===== src/rtl/control_seq_pkg.sv =====
// Shared definitions for the microprogram sequencer: sequencing opcodes,
// FSM state encoding and datapath control field positions.
package control_seq_pkg;

  localparam int DEF_LOG_MEMSIZE    = 4;
  localparam int DEF_NUM_D_CTRLBITS = 5;
  localparam int DEF_NUM_C_CTRLBITS = 2;

  typedef enum logic [1:0] {
    SEQ_NEXT = 2'b00,
    SEQ_JMP  = 2'b01,
    SEQ_BRC  = 2'b10,
    SEQ_HALT = 2'b11
  } seq_op_e;

  typedef enum logic [1:0] {
    ST_IDLE = 2'd0,
    ST_RUN  = 2'd1,
    ST_HALT = 2'd2
  } state_e;

  // pd_ctrl bit positions: {op[1:0], sw, wb, wa}
  localparam int PD_WA    = 0;
  localparam int PD_WB    = 1;
  localparam int PD_SW    = 2;
  localparam int PD_OP_LO = 3;
  localparam int PD_OP_HI = 4;

endpackage


===== src/rtl/control_seq_if.sv =====
// Program-load port and datapath control link between the sequencer and its
// surroundings.
interface control_seq_if #(
  parameter int L = 4,
  parameter int D = 5,
  parameter int C = 2
) ();

  localparam int W = L + D + C;

  // Load handshake: a word is written on a rising clk edge where
  // ld_valid && ld_ready; ld_ready depends only on sequencer state, never on
  // ld_valid, and a request held while ld_ready=0 simply waits.
  logic         ld_valid;
  logic         ld_ready;
  logic [L-1:0] ld_addr;
  logic [W-1:0] ld_data;

  logic         cres;
  logic [D-1:0] pd_ctrl;

  modport master (
    output ld_valid,
    output ld_addr,
    output ld_data,
    output cres,
    input  ld_ready,
    input  pd_ctrl
  );

  modport slave (
    input  ld_valid,
    input  ld_addr,
    input  ld_data,
    input  cres,
    output ld_ready,
    output pd_ctrl
  );

endinterface


===== src/rtl/control_seq_ctrl_mem.sv =====
// Control store: 2**L words, synchronous write port, asynchronous read port.
// Contents are deliberately not reset so a program survives a sequencer reset.
module ctrl_mem #(
  parameter int L = 4,
  parameter int W = 11
) (
  input  logic         clk,
  input  logic         we_i,
  input  logic [L-1:0] waddr_i,
  input  logic [W-1:0] wdata_i,
  input  logic [L-1:0] raddr_i,
  output logic [W-1:0] rdata_o
);

  logic [W-1:0] mem_q [2**L];

  always_ff @(posedge clk) begin
    if (we_i) begin
      mem_q[waddr_i] <= wdata_i;
    end
  end

  assign rdata_o = mem_q[raddr_i];

endmodule


===== src/rtl/control_seq.sv =====
// Microprogram sequencer: steps a pc through the control store, drives the
// datapath control bits of the current word and branches on cres.
module control_seq
  import control_seq_pkg::*;
#(
  parameter int P_LOG_MEMSIZE    = DEF_LOG_MEMSIZE,
  parameter int P_NUM_D_CTRLBITS = DEF_NUM_D_CTRLBITS,
  parameter int P_NUM_C_CTRLBITS = DEF_NUM_C_CTRLBITS
) (
  input  logic                     clk,
  input  logic                     rst,
  input  logic                     start,
  control_seq_if.slave             bus,
  output logic [P_LOG_MEMSIZE-1:0] pc,
  output logic                     busy,
  output logic                     halted,
  output state_e                   dbg_state
);

  localparam int L = P_LOG_MEMSIZE;
  localparam int D = P_NUM_D_CTRLBITS;
  localparam int C = P_NUM_C_CTRLBITS;
  localparam int W = L + D + C;

  state_e       state_q, state_d;
  logic [L-1:0] pc_q, pc_d;
  logic [L-1:0] pc_inc;
  logic [W-1:0] word;
  logic [L-1:0] target;
  seq_op_e      seq_op;
  logic         ld_ready;
  logic         ld_fire;
  logic         mem_we;
  logic [D-1:0] pd_ctrl;

  assign ld_ready = (state_q != ST_RUN);
  assign ld_fire  = bus.ld_valid & ld_ready;
  // Reset wins over a same-cycle load request.
  assign mem_we   = ld_fire & rst;

  ctrl_mem #(
    .L(L),
    .W(W)
  ) u_ctrl_mem (
    .clk     (clk),
    .we_i    (mem_we),
    .waddr_i (bus.ld_addr),
    .wdata_i (bus.ld_data),
    .raddr_i (pc_q),
    .rdata_o (word)
  );

  assign target = word[W-1:W-L];
  assign seq_op = seq_op_e'(word[D+C-1:D]);
  assign pc_inc = pc_q + 1'b1;

  always_comb begin
    state_d = state_q;
    pc_d    = pc_q;
    case (state_q)
      ST_IDLE, ST_HALT: begin
        // A load in the same cycle consumes the start request.
        if (start && !ld_fire) begin
          state_d = ST_RUN;
          pc_d    = '0;
        end
      end
      ST_RUN: begin
        case (seq_op)
          SEQ_NEXT: pc_d = pc_inc;
          SEQ_JMP:  pc_d = target;
          SEQ_BRC:  pc_d = bus.cres ? target : pc_inc;
          SEQ_HALT: state_d = ST_HALT;
          default:  pc_d = pc_inc;
        endcase
      end
      default: begin
        state_d = ST_IDLE;
        pc_d    = '0;
      end
    endcase
  end

  always_comb begin
    pd_ctrl = '0;
    if (state_q == ST_RUN) begin
      pd_ctrl[PD_WA]             = word[PD_WA];
      pd_ctrl[PD_WB]             = word[PD_WB];
      pd_ctrl[PD_SW]             = word[PD_SW];
      pd_ctrl[PD_OP_HI:PD_OP_LO] = word[PD_OP_HI:PD_OP_LO];
    end
  end

  always_ff @(posedge clk) begin
    if (!rst) begin
      state_q <= ST_IDLE;
      pc_q    <= '0;
    end else begin
      state_q <= state_d;
      pc_q    <= pc_d;
    end
  end

  assign bus.ld_ready = ld_ready;
  assign bus.pd_ctrl  = pd_ctrl;
  assign pc           = pc_q;
  assign busy         = (state_q == ST_RUN);
  assign halted       = (state_q == ST_HALT);
  assign dbg_state    = state_q;

endmodule


===== src/flat_wrapper.sv =====
// flat-port wrapper written by rule: the top's interface ports become plain ports
module control_seq_flat import control_seq_pkg::*;
#(
  parameter int P_LOG_MEMSIZE    = DEF_LOG_MEMSIZE,
  parameter int P_NUM_D_CTRLBITS = DEF_NUM_D_CTRLBITS,
  parameter int P_NUM_C_CTRLBITS = DEF_NUM_C_CTRLBITS
)
  (clk, rst, start, pc, busy, halted, dbg_state, bus_ld_valid, bus_ld_addr, bus_ld_data, bus_cres, bus_ld_ready, bus_pd_ctrl);
  control_seq_if #(.L((4)), .D((5)), .C((2))) bus_i ();
  input  logic clk;
  input  logic rst;
  input  logic start;
  output logic [P_LOG_MEMSIZE-1:0] pc;
  output logic busy;
  output logic halted;
  output state_e dbg_state;
  input wire logic [$bits(bus_i.ld_valid)-1:0] bus_ld_valid;
  input wire logic [$bits(bus_i.ld_addr)-1:0] bus_ld_addr;
  input wire logic [$bits(bus_i.ld_data)-1:0] bus_ld_data;
  input wire logic [$bits(bus_i.cres)-1:0] bus_cres;
  output wire logic [$bits(bus_i.ld_ready)-1:0] bus_ld_ready;
  output wire logic [$bits(bus_i.pd_ctrl)-1:0] bus_pd_ctrl;
  assign bus_i.ld_valid = bus_ld_valid;
  assign bus_i.ld_addr = bus_ld_addr;
  assign bus_i.ld_data = bus_ld_data;
  assign bus_i.cres = bus_cres;
  assign bus_ld_ready = bus_i.ld_ready;
  assign bus_pd_ctrl = bus_i.pd_ctrl;
  control_seq #(.P_LOG_MEMSIZE(P_LOG_MEMSIZE), .P_NUM_D_CTRLBITS(P_NUM_D_CTRLBITS), .P_NUM_C_CTRLBITS(P_NUM_C_CTRLBITS)) u_core (.clk(clk), .rst(rst), .start(start), .bus(bus_i), .pc(pc), .busy(busy), .halted(halted), .dbg_state(dbg_state));
endmodule

===== config.mk =====
export PLATFORM = asap7
export DESIGN_NAME = control_seq_flat
export DESIGN_NICKNAME = d
export VERILOG_FILES = /design/src/rtl/control_seq_pkg.sv /design/src/rtl/control_seq_if.sv /design/src/rtl/control_seq_ctrl_mem.sv /design/src/rtl/control_seq.sv /design/src/flat_wrapper.sv
export SDC_FILE = /design/constraint.sdc
export NUM_CORES = 1
export LEC_CHECK = 0
export BUFFER_PORTS_ARGS = -buffer_cell BUFx2_ASAP7_75t_R
export CORE_MARGIN = 1.2
export CORE_UTILIZATION = 39
export CORNER = BC
export DETAILED_ROUTE_END_ITERATION = 7
export HOLD_SLACK_MARGIN = 6.0
export SYNTH_ARGS = -nofsm -noshare
export SYNTH_HDL_FRONTEND = slang
export SYNTH_SLANG_ARGS = --single-unit

===== constraint.sdc =====
# times in ps, capacitances in fF
create_clock -name clk -period 400 [get_ports clk]
set_input_delay 60 -clock clk [delete_from_list [all_inputs] [get_ports clk]]
set_output_delay 60 -clock clk [all_outputs]
set_load 2 [all_outputs]

===== asap7_excerpts/config.mk =====
# Excerpt of asap7/config.mk
# A value set with ?= is a default, which the design's own settings replace.
export DONT_USE_CELLS          = *x1p*_ASAP7* *xp*_ASAP7*
export DONT_USE_CELLS          += SDF* ICG*
export IO_PLACER_H             ?= M4
export IO_PLACER_V             ?= M5
export PLACE_DENSITY ?= 0.60
export MIN_ROUTING_LAYER       ?= M2
export MIN_CLK_ROUTING_LAYER   ?= M4
export MAX_ROUTING_LAYER       ?= M7

===== asap7_excerpts/tech.lef =====
# Excerpt of asap7/lef/asap7_tech_1x_201209.lef
LAYER M1
  TYPE ROUTING ;
  DIRECTION VERTICAL ;
  PITCH 0.036 ;
  WIDTH 0.018 ;
END M1
LAYER M2
  TYPE ROUTING ;
  DIRECTION HORIZONTAL ;
  WIDTH 0.018 ;
  PITCH 0.045 0.036 ;
END M2
LAYER M3
  TYPE ROUTING ;
  DIRECTION VERTICAL ;
  PITCH 0.036 ;
  WIDTH 0.018 ;
END M3
LAYER M4
  TYPE ROUTING ;
  DIRECTION HORIZONTAL ;
  PITCH 0.048 ;
  WIDTH 0.024 ;
END M4
LAYER M5
  TYPE ROUTING ;
  DIRECTION VERTICAL ;
  PITCH 0.048 ;
  WIDTH 0.024 ;
END M5
LAYER M6
  TYPE ROUTING ;
  DIRECTION HORIZONTAL ;
  PITCH 0.064 ;
  WIDTH 0.032 ;
END M6
LAYER M7
  TYPE ROUTING ;
  DIRECTION VERTICAL ;
  PITCH 0.064 ;
  WIDTH 0.032 ;
  TYPE ROUTING ;
  DIRECTION VERTICAL ;
END M7
# Excerpt of asap7/lef/asap7sc7p5t_28_R_1x_220121a.lef
SITE asap7sc7p5t
  CLASS CORE ;
  SIZE 0.054 BY 0.270 ;
END asap7sc7p5t

===== asap7_excerpts/setRC.tcl =====
# Excerpt of asap7/setRC.tcl
# Resistance in kohm and capacitance in fF, per um of wire. Final timing uses extracted values instead.
set_layer_rc -layer M2 -resistance 4.62311E-02 -capacitance 1.84542E-01
set_layer_rc -layer M3 -resistance 3.63251E-02 -capacitance 1.53955E-01
set_layer_rc -layer M4 -resistance 2.03083E-02 -capacitance 1.89434E-01
set_layer_rc -layer M5 -resistance 1.93005E-02 -capacitance 1.71593E-01
set_layer_rc -layer M6 -resistance 1.18619E-02 -capacitance 1.76146E-01
set_layer_rc -layer M7 -resistance 1.25311E-02 -capacitance 1.47030E-01
set_wire_rc -signal -resistance 3.23151E-02 -capacitance 1.73323E-01
set_wire_rc -clock -resistance 5.13971E-02 -capacitance 1.44549E-01

===== asap7_excerpts/cells.lib =====
/* Excerpt of the cell library that the flow read, with its values unchanged. Cells: for some kinds
   of gate, the type with the most total area after synthesis of run 1. It also covers part of the
   worst setup path after layout of run 1. Delay tables are given for some arcs of that path, cut to
   the rows and columns near its slews and loads. Of an arc's conditions, only those that set its
   delay on the path are kept. The other tables are samples, cut to their first index points. All
   files have the units and conditions of the first. Other cells, attributes and tables are omitted.
   */
/* asap7/lib/NLDM/asap7sc7p5t_AO_RVT_FF_nldm_211120.lib.gz */
library (asap7sc7p5t_AO_RVT_FF_nldm_211120) {
  delay_model : table_lookup;
  capacitive_load_unit (1,ff);
  leakage_power_unit : "1pW";
  time_unit : "1ps";
  voltage_unit : "1V";
  nom_temperature : 0;
  nom_voltage : 0.77;
  operating_conditions (PVT_0P77V_0C) {
    process : 1;
    temperature : 0;
    voltage : 0.77;
  }
  lu_table_template (delay_template_7x7_x1) {
    variable_1 : input_net_transition;
    variable_2 : total_output_net_capacitance;
  }
  cell (AO21x1_ASAP7_75t_R) {
    area : 0.08748;
    leakage_power () {
      value : 82.0151;
    }
    pin (Y) {
      direction : output;
      function : "(A1 * A2) + (B)";
      timing () {
        related_pin : "B";
        timing_sense : positive_unate;
        timing_type : combinational;
        when : "(!A1 * A2)";
        cell_fall (delay_template_7x7_x1) {
          index_1 ("5, 10, 20");
          index_2 ("0.72, 1.44, 2.88");
          values ( \
            "14.9859, 17.1689, 20.9613", \
            "16.1007, 18.2854, 22.0666", \
            "18.1893, 20.3957, 24.1997" \
          );
        }
      }
    }
    pin (A1) {
      direction : input;
      capacitance : 0.620008;
      rise_capacitance : 0.620008;
      fall_capacitance : 0.611597;
    }
    pin (A2) {
      direction : input;
      capacitance : 0.634173;
      rise_capacitance : 0.634173;
      fall_capacitance : 0.634001;
    }
    pin (B) {
      direction : input;
      capacitance : 0.634463;
      rise_capacitance : 0.626818;
      fall_capacitance : 0.634463;
    }
  }
}
/* asap7/lib/NLDM/asap7sc7p5t_INVBUF_RVT_FF_nldm_220122.lib.gz */
library (asap7sc7p5t_INVBUF_RVT_FF_nldm_211120) {
  lu_table_template (delay_template_7x7_x1) {
    variable_1 : input_net_transition;
    variable_2 : total_output_net_capacitance;
  }
  cell (BUFx2_ASAP7_75t_R) {
    area : 0.0729;
    leakage_power () {
      value : 86.9786;
    }
    pin (Y) {
      direction : output;
      function : "A";
      timing () {
        related_pin : "A";
        timing_sense : positive_unate;
        timing_type : combinational;
        cell_rise (delay_template_7x7_x1) {
          index_1 ("5, 10");
          index_2 ("1.44, 2.88");
          values ( \
            "12.833, 15.1458", \
            "14.375, 16.6819" \
          );
        }
      }
    }
    pin (A) {
      direction : input;
      capacitance : 0.577042;
      rise_capacitance : 0.577042;
      fall_capacitance : 0.576706;
    }
  }
}
/* asap7/lib/NLDM/asap7sc7p5t_OA_RVT_FF_nldm_211120.lib.gz */
library (asap7sc7p5t_OA_RVT_FF_nldm_211120) {
  lu_table_template (delay_template_7x7_x1) {
    variable_1 : input_net_transition;
    variable_2 : total_output_net_capacitance;
  }
  cell (OA21x2_ASAP7_75t_R) {
    area : 0.10206;
    pin (Y) {
      direction : output;
      function : "(A1 * B) + (A2 * B)";
      timing () {
        related_pin : "A2";
        timing_sense : positive_unate;
        timing_type : combinational;
        cell_fall (delay_template_7x7_x1) {
          index_1 ("5, 10");
          index_2 ("1.44, 2.88, 5.76");
          values ( \
            "16.8908, 19.3758, 23.4994", \
            "18.2879, 20.7219, 24.8418" \
          );
        }
      }
    }
    pin (A1) {
      direction : input;
      capacitance : 0.618357;
      rise_capacitance : 0.61012;
      fall_capacitance : 0.618357;
    }
    pin (A2) {
      direction : input;
      capacitance : 0.64849;
      rise_capacitance : 0.64849;
      fall_capacitance : 0.648421;
    }
    pin (B) {
      direction : input;
      capacitance : 0.636321;
      rise_capacitance : 0.636321;
      fall_capacitance : 0.629252;
    }
  }
}
/* asap7/lib/NLDM/asap7sc7p5t_SIMPLE_RVT_FF_nldm_211120.lib.gz */
library (asap7sc7p5t_SIMPLE_RVT_FF_nldm_250407) {
  lu_table_template (delay_template_7x7) {
    variable_1 : input_net_transition;
    variable_2 : total_output_net_capacitance;
  }
  cell (AND2x2_ASAP7_75t_R) {
    area : 0.08748;
    cell_leakage_power : 91.3895;
    leakage_power () {
      value : 91.3895;
    }
    pin (Y) {
      direction : output;
      function : "(A * B)";
      timing () {
        related_pin : "B";
        timing_sense : positive_unate;
        timing_type : combinational;
        cell_fall (delay_template_7x7) {
          index_1 ("40, 80, 160");
          index_2 ("1.44, 2.88, 5.76");
          values ( \
            "23.5796, 25.9486, 29.8863", \
            "30.38, 32.9329, 37.0757", \
            "40.1348, 43.0062, 47.404" \
          );
        }
      }
    }
    pin (A) {
      direction : input;
      capacitance : 0.565527;
      rise_capacitance : 0.565527;
      fall_capacitance : 0.554236;
    }
    pin (B) {
      direction : input;
      capacitance : 0.577011;
      rise_capacitance : 0.576139;
      fall_capacitance : 0.577011;
    }
  }
  cell (NOR2x1_ASAP7_75t_R) {
    area : 0.08748;
    cell_leakage_power : 45.8729;
    leakage_power () {
      value : 45.8729;
    }
    pin (Y) {
      direction : output;
      function : "(!A * !B)";
    }
    pin (A) {
      direction : input;
      capacitance : 1.08944;
      rise_capacitance : 1.05275;
      fall_capacitance : 1.08944;
    }
    pin (B) {
      direction : input;
      capacitance : 1.10419;
      rise_capacitance : 1.10419;
      fall_capacitance : 1.10223;
    }
  }
}
/* asap7/lib/NLDM/asap7sc7p5t_SEQ_RVT_FF_nldm_220123.lib */
library (asap7sc7p5t_SEQ_RVT_FF_nldm_220123) {
  lu_table_template (delay_template_7x7) {
    variable_1 : input_net_transition;
    variable_2 : total_output_net_capacitance;
  }
  power_lut_template (passive_power_template_7x1) {
    variable_1 : input_transition_time;
  }
  cell (DFFHQNx1_ASAP7_75t_R) {
    area : 0.2916;
    leakage_power () {
      value : 150.698;
    }
    pin (QN) {
      direction : output;
      function : "IQN";
    }
    pin (CLK) {
      direction : input;
      capacitance : 0.52201;
      rise_capacitance : 0.517449;
      fall_capacitance : 0.52201;
      internal_power () {
        when : "(!D * !QN)";
        fall_power (passive_power_template_7x1) {
          index_1 ("5, 10");
          values ( \
            "0.729938, 0.724046" \
          );
        }
      }
    }
    pin (D) {
      direction : input;
      capacitance : 0.62135;
      rise_capacitance : 0.62135;
      fall_capacitance : 0.619256;
    }
    ff (IQN,IQNN) {
      clocked_on : "CLK";
      next_state : "!D";
    }
  }
  cell (DFFHQNx2_ASAP7_75t_R) {
    area : 0.30618;
    pin (QN) {
      direction : output;
      function : "IQN";
      timing () {
        related_pin : "CLK";
        timing_sense : non_unate;
        timing_type : rising_edge;
        cell_fall (delay_template_7x7) {
          index_1 ("5, 10, 20, 40");
          index_2 ("11.52, 23.04");
          values ( \
            "60.307, 76.102", \
            "61.8517, 77.669", \
            "64.5851, 80.403", \
            "68.5314, 84.3531" \
          );
        }
      }
    }
    pin (CLK) {
      direction : input;
      capacitance : 0.521959;
      rise_capacitance : 0.517415;
      fall_capacitance : 0.521959;
    }
    pin (D) {
      direction : input;
      capacitance : 0.621553;
      rise_capacitance : 0.621553;
      fall_capacitance : 0.619432;
    }
    ff (IQN,IQNN) {
      clocked_on : "CLK";
      next_state : "!D";
    }
  }
}

**Cells and area after synthesis of run 1, for the excerpt's cell types**

Instances and area:

| cell type | count | area of all instances (um^2) |
|---|---|---|
| DFFHQNx1 | 186 | 54.238 |
| AO21x1 | 239 | 20.908 |
| NOR2x1 | 180 | 15.746 |
| AND2x2 | 81 | 7.086 |
| BUFx2 | 73 | 5.322 |
| OA21x2 | 28 | 2.858 |
| types not in the excerpt (21) | 204 | 19.829 |
| total | 991 | 125.986 |

**Worst setup path after layout of run 1, arc by arc**

Loads are pin plus wire capacitance. Wire resistance can move a delay away from a plain table lookup.

- Kind: reg-to-output
- Launch clock arrival: 62.2 ps

Arcs:

| cell type | timing arc | edge in and out | wire delay to the input (ps) | input transition (ps) | load capacitance (fF) | cell delay (ps) |
|---|---|---|---|---|---|---|
| DFFHQNx2 | CLK -> QN | rise -> fall | 0.0 | 14.3 | 11.73 | 62.0 |
| BUFx4f | A -> Y | fall -> fall | 3.1 | 46.3 | 48.33 | 35.9 |
| AND2x2 | B -> Y | fall -> fall | 35.5 | 126.0 | 0.74 | 34.7 |
| AO21x1 | B -> Y | fall -> fall | 0.1 | 9.3 | 0.72 | 15.9 |
| OA21x2 | A2 -> Y | fall -> fall | 0.1 | 9.4 | 1.43 | 18.1 |
| OAI21x1 | B -> Y | fall -> rise | 0.1 | 9.5 | 0.50 | 5.3 |
| OA211x2 | B -> Y | rise -> rise | 0.0 | 14.7 | 1.52 | 22.1 |
| OA21x2 | A1 -> Y | rise -> rise | 0.3 | 10.8 | 1.09 | 16.8 |
| BUFx2 | A -> Y | rise -> rise | 0.2 | 8.5 | 2.24 | 15.1 |

- Data arrival time: 327.6 ps
- Data required time: 340.0 ps
- Slack: 12.4 ps

==> results.toml, run 1 <==
[run_status]
status = "finished, final reports clean"

[timing]
slew_headroom = 0.473
fmax_ghz = 2.58
tightest_slew_ps = 169
slew_viol_final = 0
period_minus_slack_ps = 388
fin_worst_skew_ps = 4.69
final-setup-viol-count = 0
finalHoldViolCount = 0
rsz0062_at_grt = "false"
setup_tns_ps = 0
period_share = 0.969

[power_and_ir_drop]
combPwrFrac = 0.299
power_frac_seq = 0.454
swShare = 0.300
cellLeakagePower_nw = 81.1
intPower_w = 0.00172
pwr-share-clk = 0.246
ir_worst_vdd_uv = 4430
p_per_area_nw_per_um2 = 18500
p_switching_w = 0.000740

[floorplanning]
dieArea_um2 = 415
die_w_um = 20.4
ios = 34
rows = 66
start_util = 0.394
die_y_um = 20.4
fp.coreArea_um2 = 319

[cts]
cts_hold_buf = 0
clkTransAtPathRegs_ps = 14
cts_resized = 0
cts_setup_buffers = 0
root_buffer = "BUFx4"
cts_tree = "built"
clk_latency_ps = 65
cts_buffers = 17
cts.sinks = 186
clock_path_buffers = 2
h-tree-depth = 4

[hold_path]
holdPathStages = 3
hold_path_class = "input pin to flop"
whs_endpoint = "u_core.dbg_state[0]"
worstHoldStart = "start"

[routing]
num_vias = 8235
drc = 0
vias_per_cell = 7.37
wl_per_cell_um = 2.29
first_iter_violations = 128
wl_um = 2560
firstDrtPassIters = 4
antenna_left = 0

[setup_path]
required_ps = 340
path_cells = "BUFx4f > AND2x2 > AO21x1 > OA21x2 > OAI21x1 > OA211x2 > OA21x2 > BUFx2"
critical-path-top-delay-family = "compound AO/OA/AOI/OAI gates"
cp_max_fo = 56
r2r_cells = 8
critPathArrivalTime_ps = 328
cpMaxStageDelayCell = "DFFHQNx2"
max_stage_delay_ps = 62
crit_type = "flop to output pin"
regToRegSetupSlack_ps = 89
end_kind = "output pin"
path_buf_inv = 2
crit_path_frequent_cell = "OA21x2"
start_kind = "flop"

[finish]
regArea_um2 = 54.3
layout_common_cells = "239 x AO21x1, 185 x DFFHQNx1, 180 x NOR2x1, 81 x AND2x2, 43 x OA211x2"
area_growth_pct = 5.91
layout_commonest_cell = "AO21x1"
layout-drive-gt1-share = 0.239
nets = 993
diodes = 0
post-route-util = 0.418
fillCellCount = 1556
multi_input_area_um2 = 63.9

[synth]
synth.top_cell.area_share = 0.431
netlist_instances = 991
ys_types = 27
synth.area.top_cells = "DFFHQNx1 43%, AO21x1 17%, NOR2x1 12%, AND2x2 5.6%, BUFx2 4.2%"
ys_ff_latch = 186
async_flop_share = 0
synth_area_um2 = 126
postSynthAreaPerCell_um2 = 0.127
ys.flop_type = "DFFHQNx1"
synth_nets = 1011
yosys.area.top_type = "DFFHQNx1"
yosysSeqAreaShare = 0.431
yosys_warnings = 1

[placed_design]
gp_congestion = 0.542
io_buffer_count = 33
place_hpwl_um = 1570

[global_route]
grtUsagem3 = 0.146
grt_max_degree = 57
top_usage_layer = "M2"
grt_pass1_wl_um = 3960
grt_remaining_overflow = 0
first_global_vias = 7372
grt_usage = 0.0758
m2_usage = 0.190
gr-usage-m4 = 0.0188

[flow_run]
maxCapViolations = 0
==> worst max path at each step <==
stage               startpoint             end  slack, ps  cells past startpoint
detailed placement        flop  bus_pd_ctrl[0]         85                      8
CTS                       flop  bus_pd_ctrl[0]         15                      8
global placement          flop  bus_pd_ctrl[1]         88                      8
floorplan                 flop  bus_pd_ctrl[1]        104                      8
finish                    flop  bus_pd_ctrl[4]         12                      8
global route              flop  bus_pd_ctrl[0]          3                      8
==> per-stage QoR <==
step | power (W) | instances | worst slack [ps] | cell area [um^2] | hold WS, ps
floorplan | 0.00181 | 991 | 104 | 126 | 44.9
global placement | 0.00187 | 1086 | 88.0 | 127 | 46.0
detailed placement | 0.00188 | 1086 | 85.2 | 127 | 45.9
CTS | 0.00247 | 1118 | 15.3 | 133 | 20.4
global route | 0.00254 | 1118 | 2.75 | 133 | 19.4
finish | 0.00246 | 1118 | 12.4 | 133 | 22.3
==> registers in the layout (all words and copies together), names as in the netlist, named ones only <==
register,cells
u_core.u_ctrl_mem.mem_q,176
u_core.pc,4
u_core.dbg_state,2
==> kinds of logic (layout without fill, tap and decap cells) <==
family | Yosys count | in the layout | synth area share
compound gates | 356 | 356 | 0.276
simple gates | 325 | 325 | 0.228
flops | 186 | 186 | 0.431
buf+inv | 122 | 117 | 0.0625
xor+xnor | 2 | 2 | 0.00255
==> power groups by stage <==
stage | Combinational (W) | Sequential, W | Clock (W)
after floorplan | 0.000682 | 0.00113 | 0
after detailed placement | 0.000734 | 0.00114 | 0
final | 0.000737 | 0.00112 | 0.000607
after CTS | 0.000737 | 0.00112 | 0.000612
after global routing | 0.000773 | 0.00113 | 0.000633
after global placement | 0.000731 | 0.00114 | 0
==> cell type report <==
| cell class | count | share of cell area |
|---|---|---|
| clock buffers | 19 | 0.0287 |
| clock inverters | 13 | 0.0174 |
| inverters | 43 | 0.0143 |
| multi-input cells | 683 | 0.479 |
| flip-flops and latches | 186 | 0.407 |
| well taps | 132 | 0.0288 |
| repair buffers | 42 | 0.0255 |
==> Yosys cell counts, types with 5 or more instances <==
| cell | number |
|---|---|
| DFFHQNx1 | 186 |
| AO22x1 | 5 |
| AND2x2 | 81 |
| AO21x1 | 239 |
| NOR2x1 | 180 |
| OA21x2 | 28 |
| AND3x1 | 12 |
| NAND2x1 | 32 |
| OA211x2 | 43 |
| OAI21x1 | 31 |
| BUFx2 | 73 |
| INVx1 | 42 |
| OR3x1 | 10 |
==> tightest hold or removal path: cells and delay by family <==
| family | cells | cell delay, ps |
|---|---|---|
| compound gates | 1 | 15 |
| buf+inv | 1 | 11 |
| simple gates | 1 | 11 |
==> per-layer routing <==
metal  part of all wire  routed length, um
M7                    0                  0
M6                    0                  0
M5                0.011                 27
M4                0.061                157
M3                 0.46               1190
M2                 0.46               1180
(Power assumes the default switching activity.)
==> run 2, diff against run 1 <==
--- a/config.mk
+++ b/config.mk
@@ -11,6 +11,7 @@
 export CORNER = BC
 export DETAILED_ROUTE_END_ITERATION = 7
 export HOLD_SLACK_MARGIN = 6.0
+export SETUP_SLACK_MARGIN = 15.0
 export SYNTH_ARGS = -nofsm -noshare
 export SYNTH_HDL_FRONTEND = slang
 export SYNTH_SLANG_ARGS = --single-unit
==> run 2 against run 1 <==
Effect of this change:
- flip-flop and latch count did not move
- via count down 0.40%
- maximum frequency is 4.1% higher
- power hardly changed
- clock skew is essentially flat
- register-to-register slack got worse by 8 ps
==> results.toml, run 2 (synthesized netlist as in run 1, its figures left out) <==
[finish]
layout-drive-gt1-share = 0.240
fillCellCount = 1554
layout_common_cells = "239 x AO21x1, 185 x DFFHQNx1, 180 x NOR2x1, 81 x AND2x2, 43 x OA211x2"
area_growth_pct = 5.99
layout_commonest_cell = "AO21x1"
diodes = 0
largest-register = "u_core.u_ctrl_mem.mem_q"
largest_reg_flops = 176
nets = 994

[cts]
cts.sinks = 186
root_buffer = "BUFx4"
cts_buffers = 17
clk_latency_ps = 65
clkTransAtPathRegs_ps = 14
clock_path_buffers = 2
cts_tree = "built"
h-tree-depth = 4

[setup_path]
crit_type = "flop to output pin"
r2r_cells = 10
critPathArrivalTime_ps = 312
required_ps = 340
start_kind = "flop"
cp_max_fo = 56
crit_path_frequent_cell = "OA21x2"
cpMaxStageDelayCell = "DFFHQNx2"
path_cells = "BUFx4f > AND2x2 > AO21x1 > OA21x2 > OAI21x1 > OA211x2 > OA21x2 > BUFx2"
regToRegSetupSlack_ps = 81
end_kind = "output pin"
max_stage_delay_ps = 56

[placed_design]
gp_congestion = 0.542
io_buffer_count = 33
place_hpwl_um = 1570

[timing]
tightest_slew_ps = 167
slew_headroom = 0.477
finalHoldViolCount = 0
period_minus_slack_ps = 372
setup_tns_ps = 0
slew_viol_final = 0
fin_worst_skew_ps = 4.66
final-setup-viol-count = 0
rsz0062_at_grt = "false"
fmax_ghz = 2.69
period_share = 0.931

[floorplanning]
ios = 34
dieArea_um2 = 415
start_util = 0.394
die_y_um = 20.4
rows = 66
fp.coreArea_um2 = 319
die_w_um = 20.4

[hold_path]
whs_endpoint = "u_core.dbg_state[0]"
worstHoldStart = "start"
hold_path_class = "input pin to flop"
holdPathStages = 3

[power_and_ir_drop]
power_w = 0.00246
p_per_area_nw_per_um2 = 18400
ir_worst_vdd_uv = 4430
cellLeakagePower_nw = 81.3

[routing]
first_iter_violations = 133
wl_um = 2560
wl_per_cell_um = 2.28
vias_per_cell = 7.33
drc = 0
firstDrtPassIters = 4
antenna_left = 0
num_vias = 8202

[global_route]
gr-usage-m4 = 0.0188
grt_usage = 0.0758
first_global_vias = 7372
grtUsagem3 = 0.146
top_usage_layer = "M2"
m2_usage = 0.190
grt_max_degree = 57
grt_pass1_wl_um = 3960
grt_remaining_overflow = 0

[flow_run]
maxCapViolations = 0

[run_status]
status = "finished, final reports clean"
-- run 2: changes by cell type in the layout (fill, tap and decap cells not counted), sizes merged --
cell,change
BUF,+1
-- run 2: repair_timing --
action / 4_1_cts / 5_1_grt
endpoints found under the setup margin: 0 / 5
hold buffers: 0 / 0
endpoints found under the hold margin: 0 / 0
setup buffers: 0 / 1
gates resized for setup: 0 / 3
-- run 2: worst max path at each step --
stage	start	end	cells after the start
finish	flop	bus_pd_ctrl[4]	8
global route	flop	bus_pd_ctrl[4]	8
CTS	flop	bus_pd_ctrl[0]	8
detailed placement	flop	bus_pd_ctrl[0]	8
global placement	flop	bus_pd_ctrl[1]	8
floorplan	flop	bus_pd_ctrl[1]	8
-- run 2: area by class of cell --
| cell class | count | area, um^2 | area share |
|---|---|---|---|
| Inverter | 43 | 1.92 | 0.0144 |
| Sequential cell | 186 | 54.3 | 0.406 |
| Timing Repair Buffer | 43 | 3.48 | 0.0261 |
| Clock buffer | 19 | 3.83 | 0.0287 |
| Clock inverter | 13 | 2.32 | 0.0174 |
| Multi-Input combinational cell | 683 | 63.9 | 0.478 |
| Tap cell | 132 | 3.85 | 0.0288 |
-- run 2: where the power goes --
part / switching, W / internal, W
logic: 0.000302 / 0.000435
clock network: 0.000309 / 0.000298
registers: 0.000129 / 0.000989
-- run 2: critical path: cells and delay by family (launching register included) --
kind	cells	cell delay, ps
flip-flops	1	56
AO/OA/AOI/OAI	5	78
buffers and inverters	2	49
AND/OR/NAND/NOR	1	33
-- run 2: metrics by stage --
stage                     setup slack (ps)  area (um^2)  hold slack, ps   util  instances
final                                 27.7          134            22.5  0.418       1119
after detailed placement              85.2          127            45.9  0.398       1086
after global placement                88.0          127            46.0  0.398       1086
after floorplan                        104          126            44.9      -        991
after CTS                             15.3          133            20.4  0.418       1118
after global routing                  19.2          134            19.4  0.418       1119
-- run 2: layer usage --
| layer | wire length (um) | part of all wire | up-vias |
|---|---|---|---|
| M7 | 0 | 0 | - |
| M6 | 0 | 0 | 0 |
| M5 | 27 | 0.011 | 0 |
| M4 | 149 | 0.058 | 25 |
| M3 | 1190 | 0.47 | 276 |
| M2 | 1190 | 0.47 | 4618 |
| M1 | - | - | 3283 |
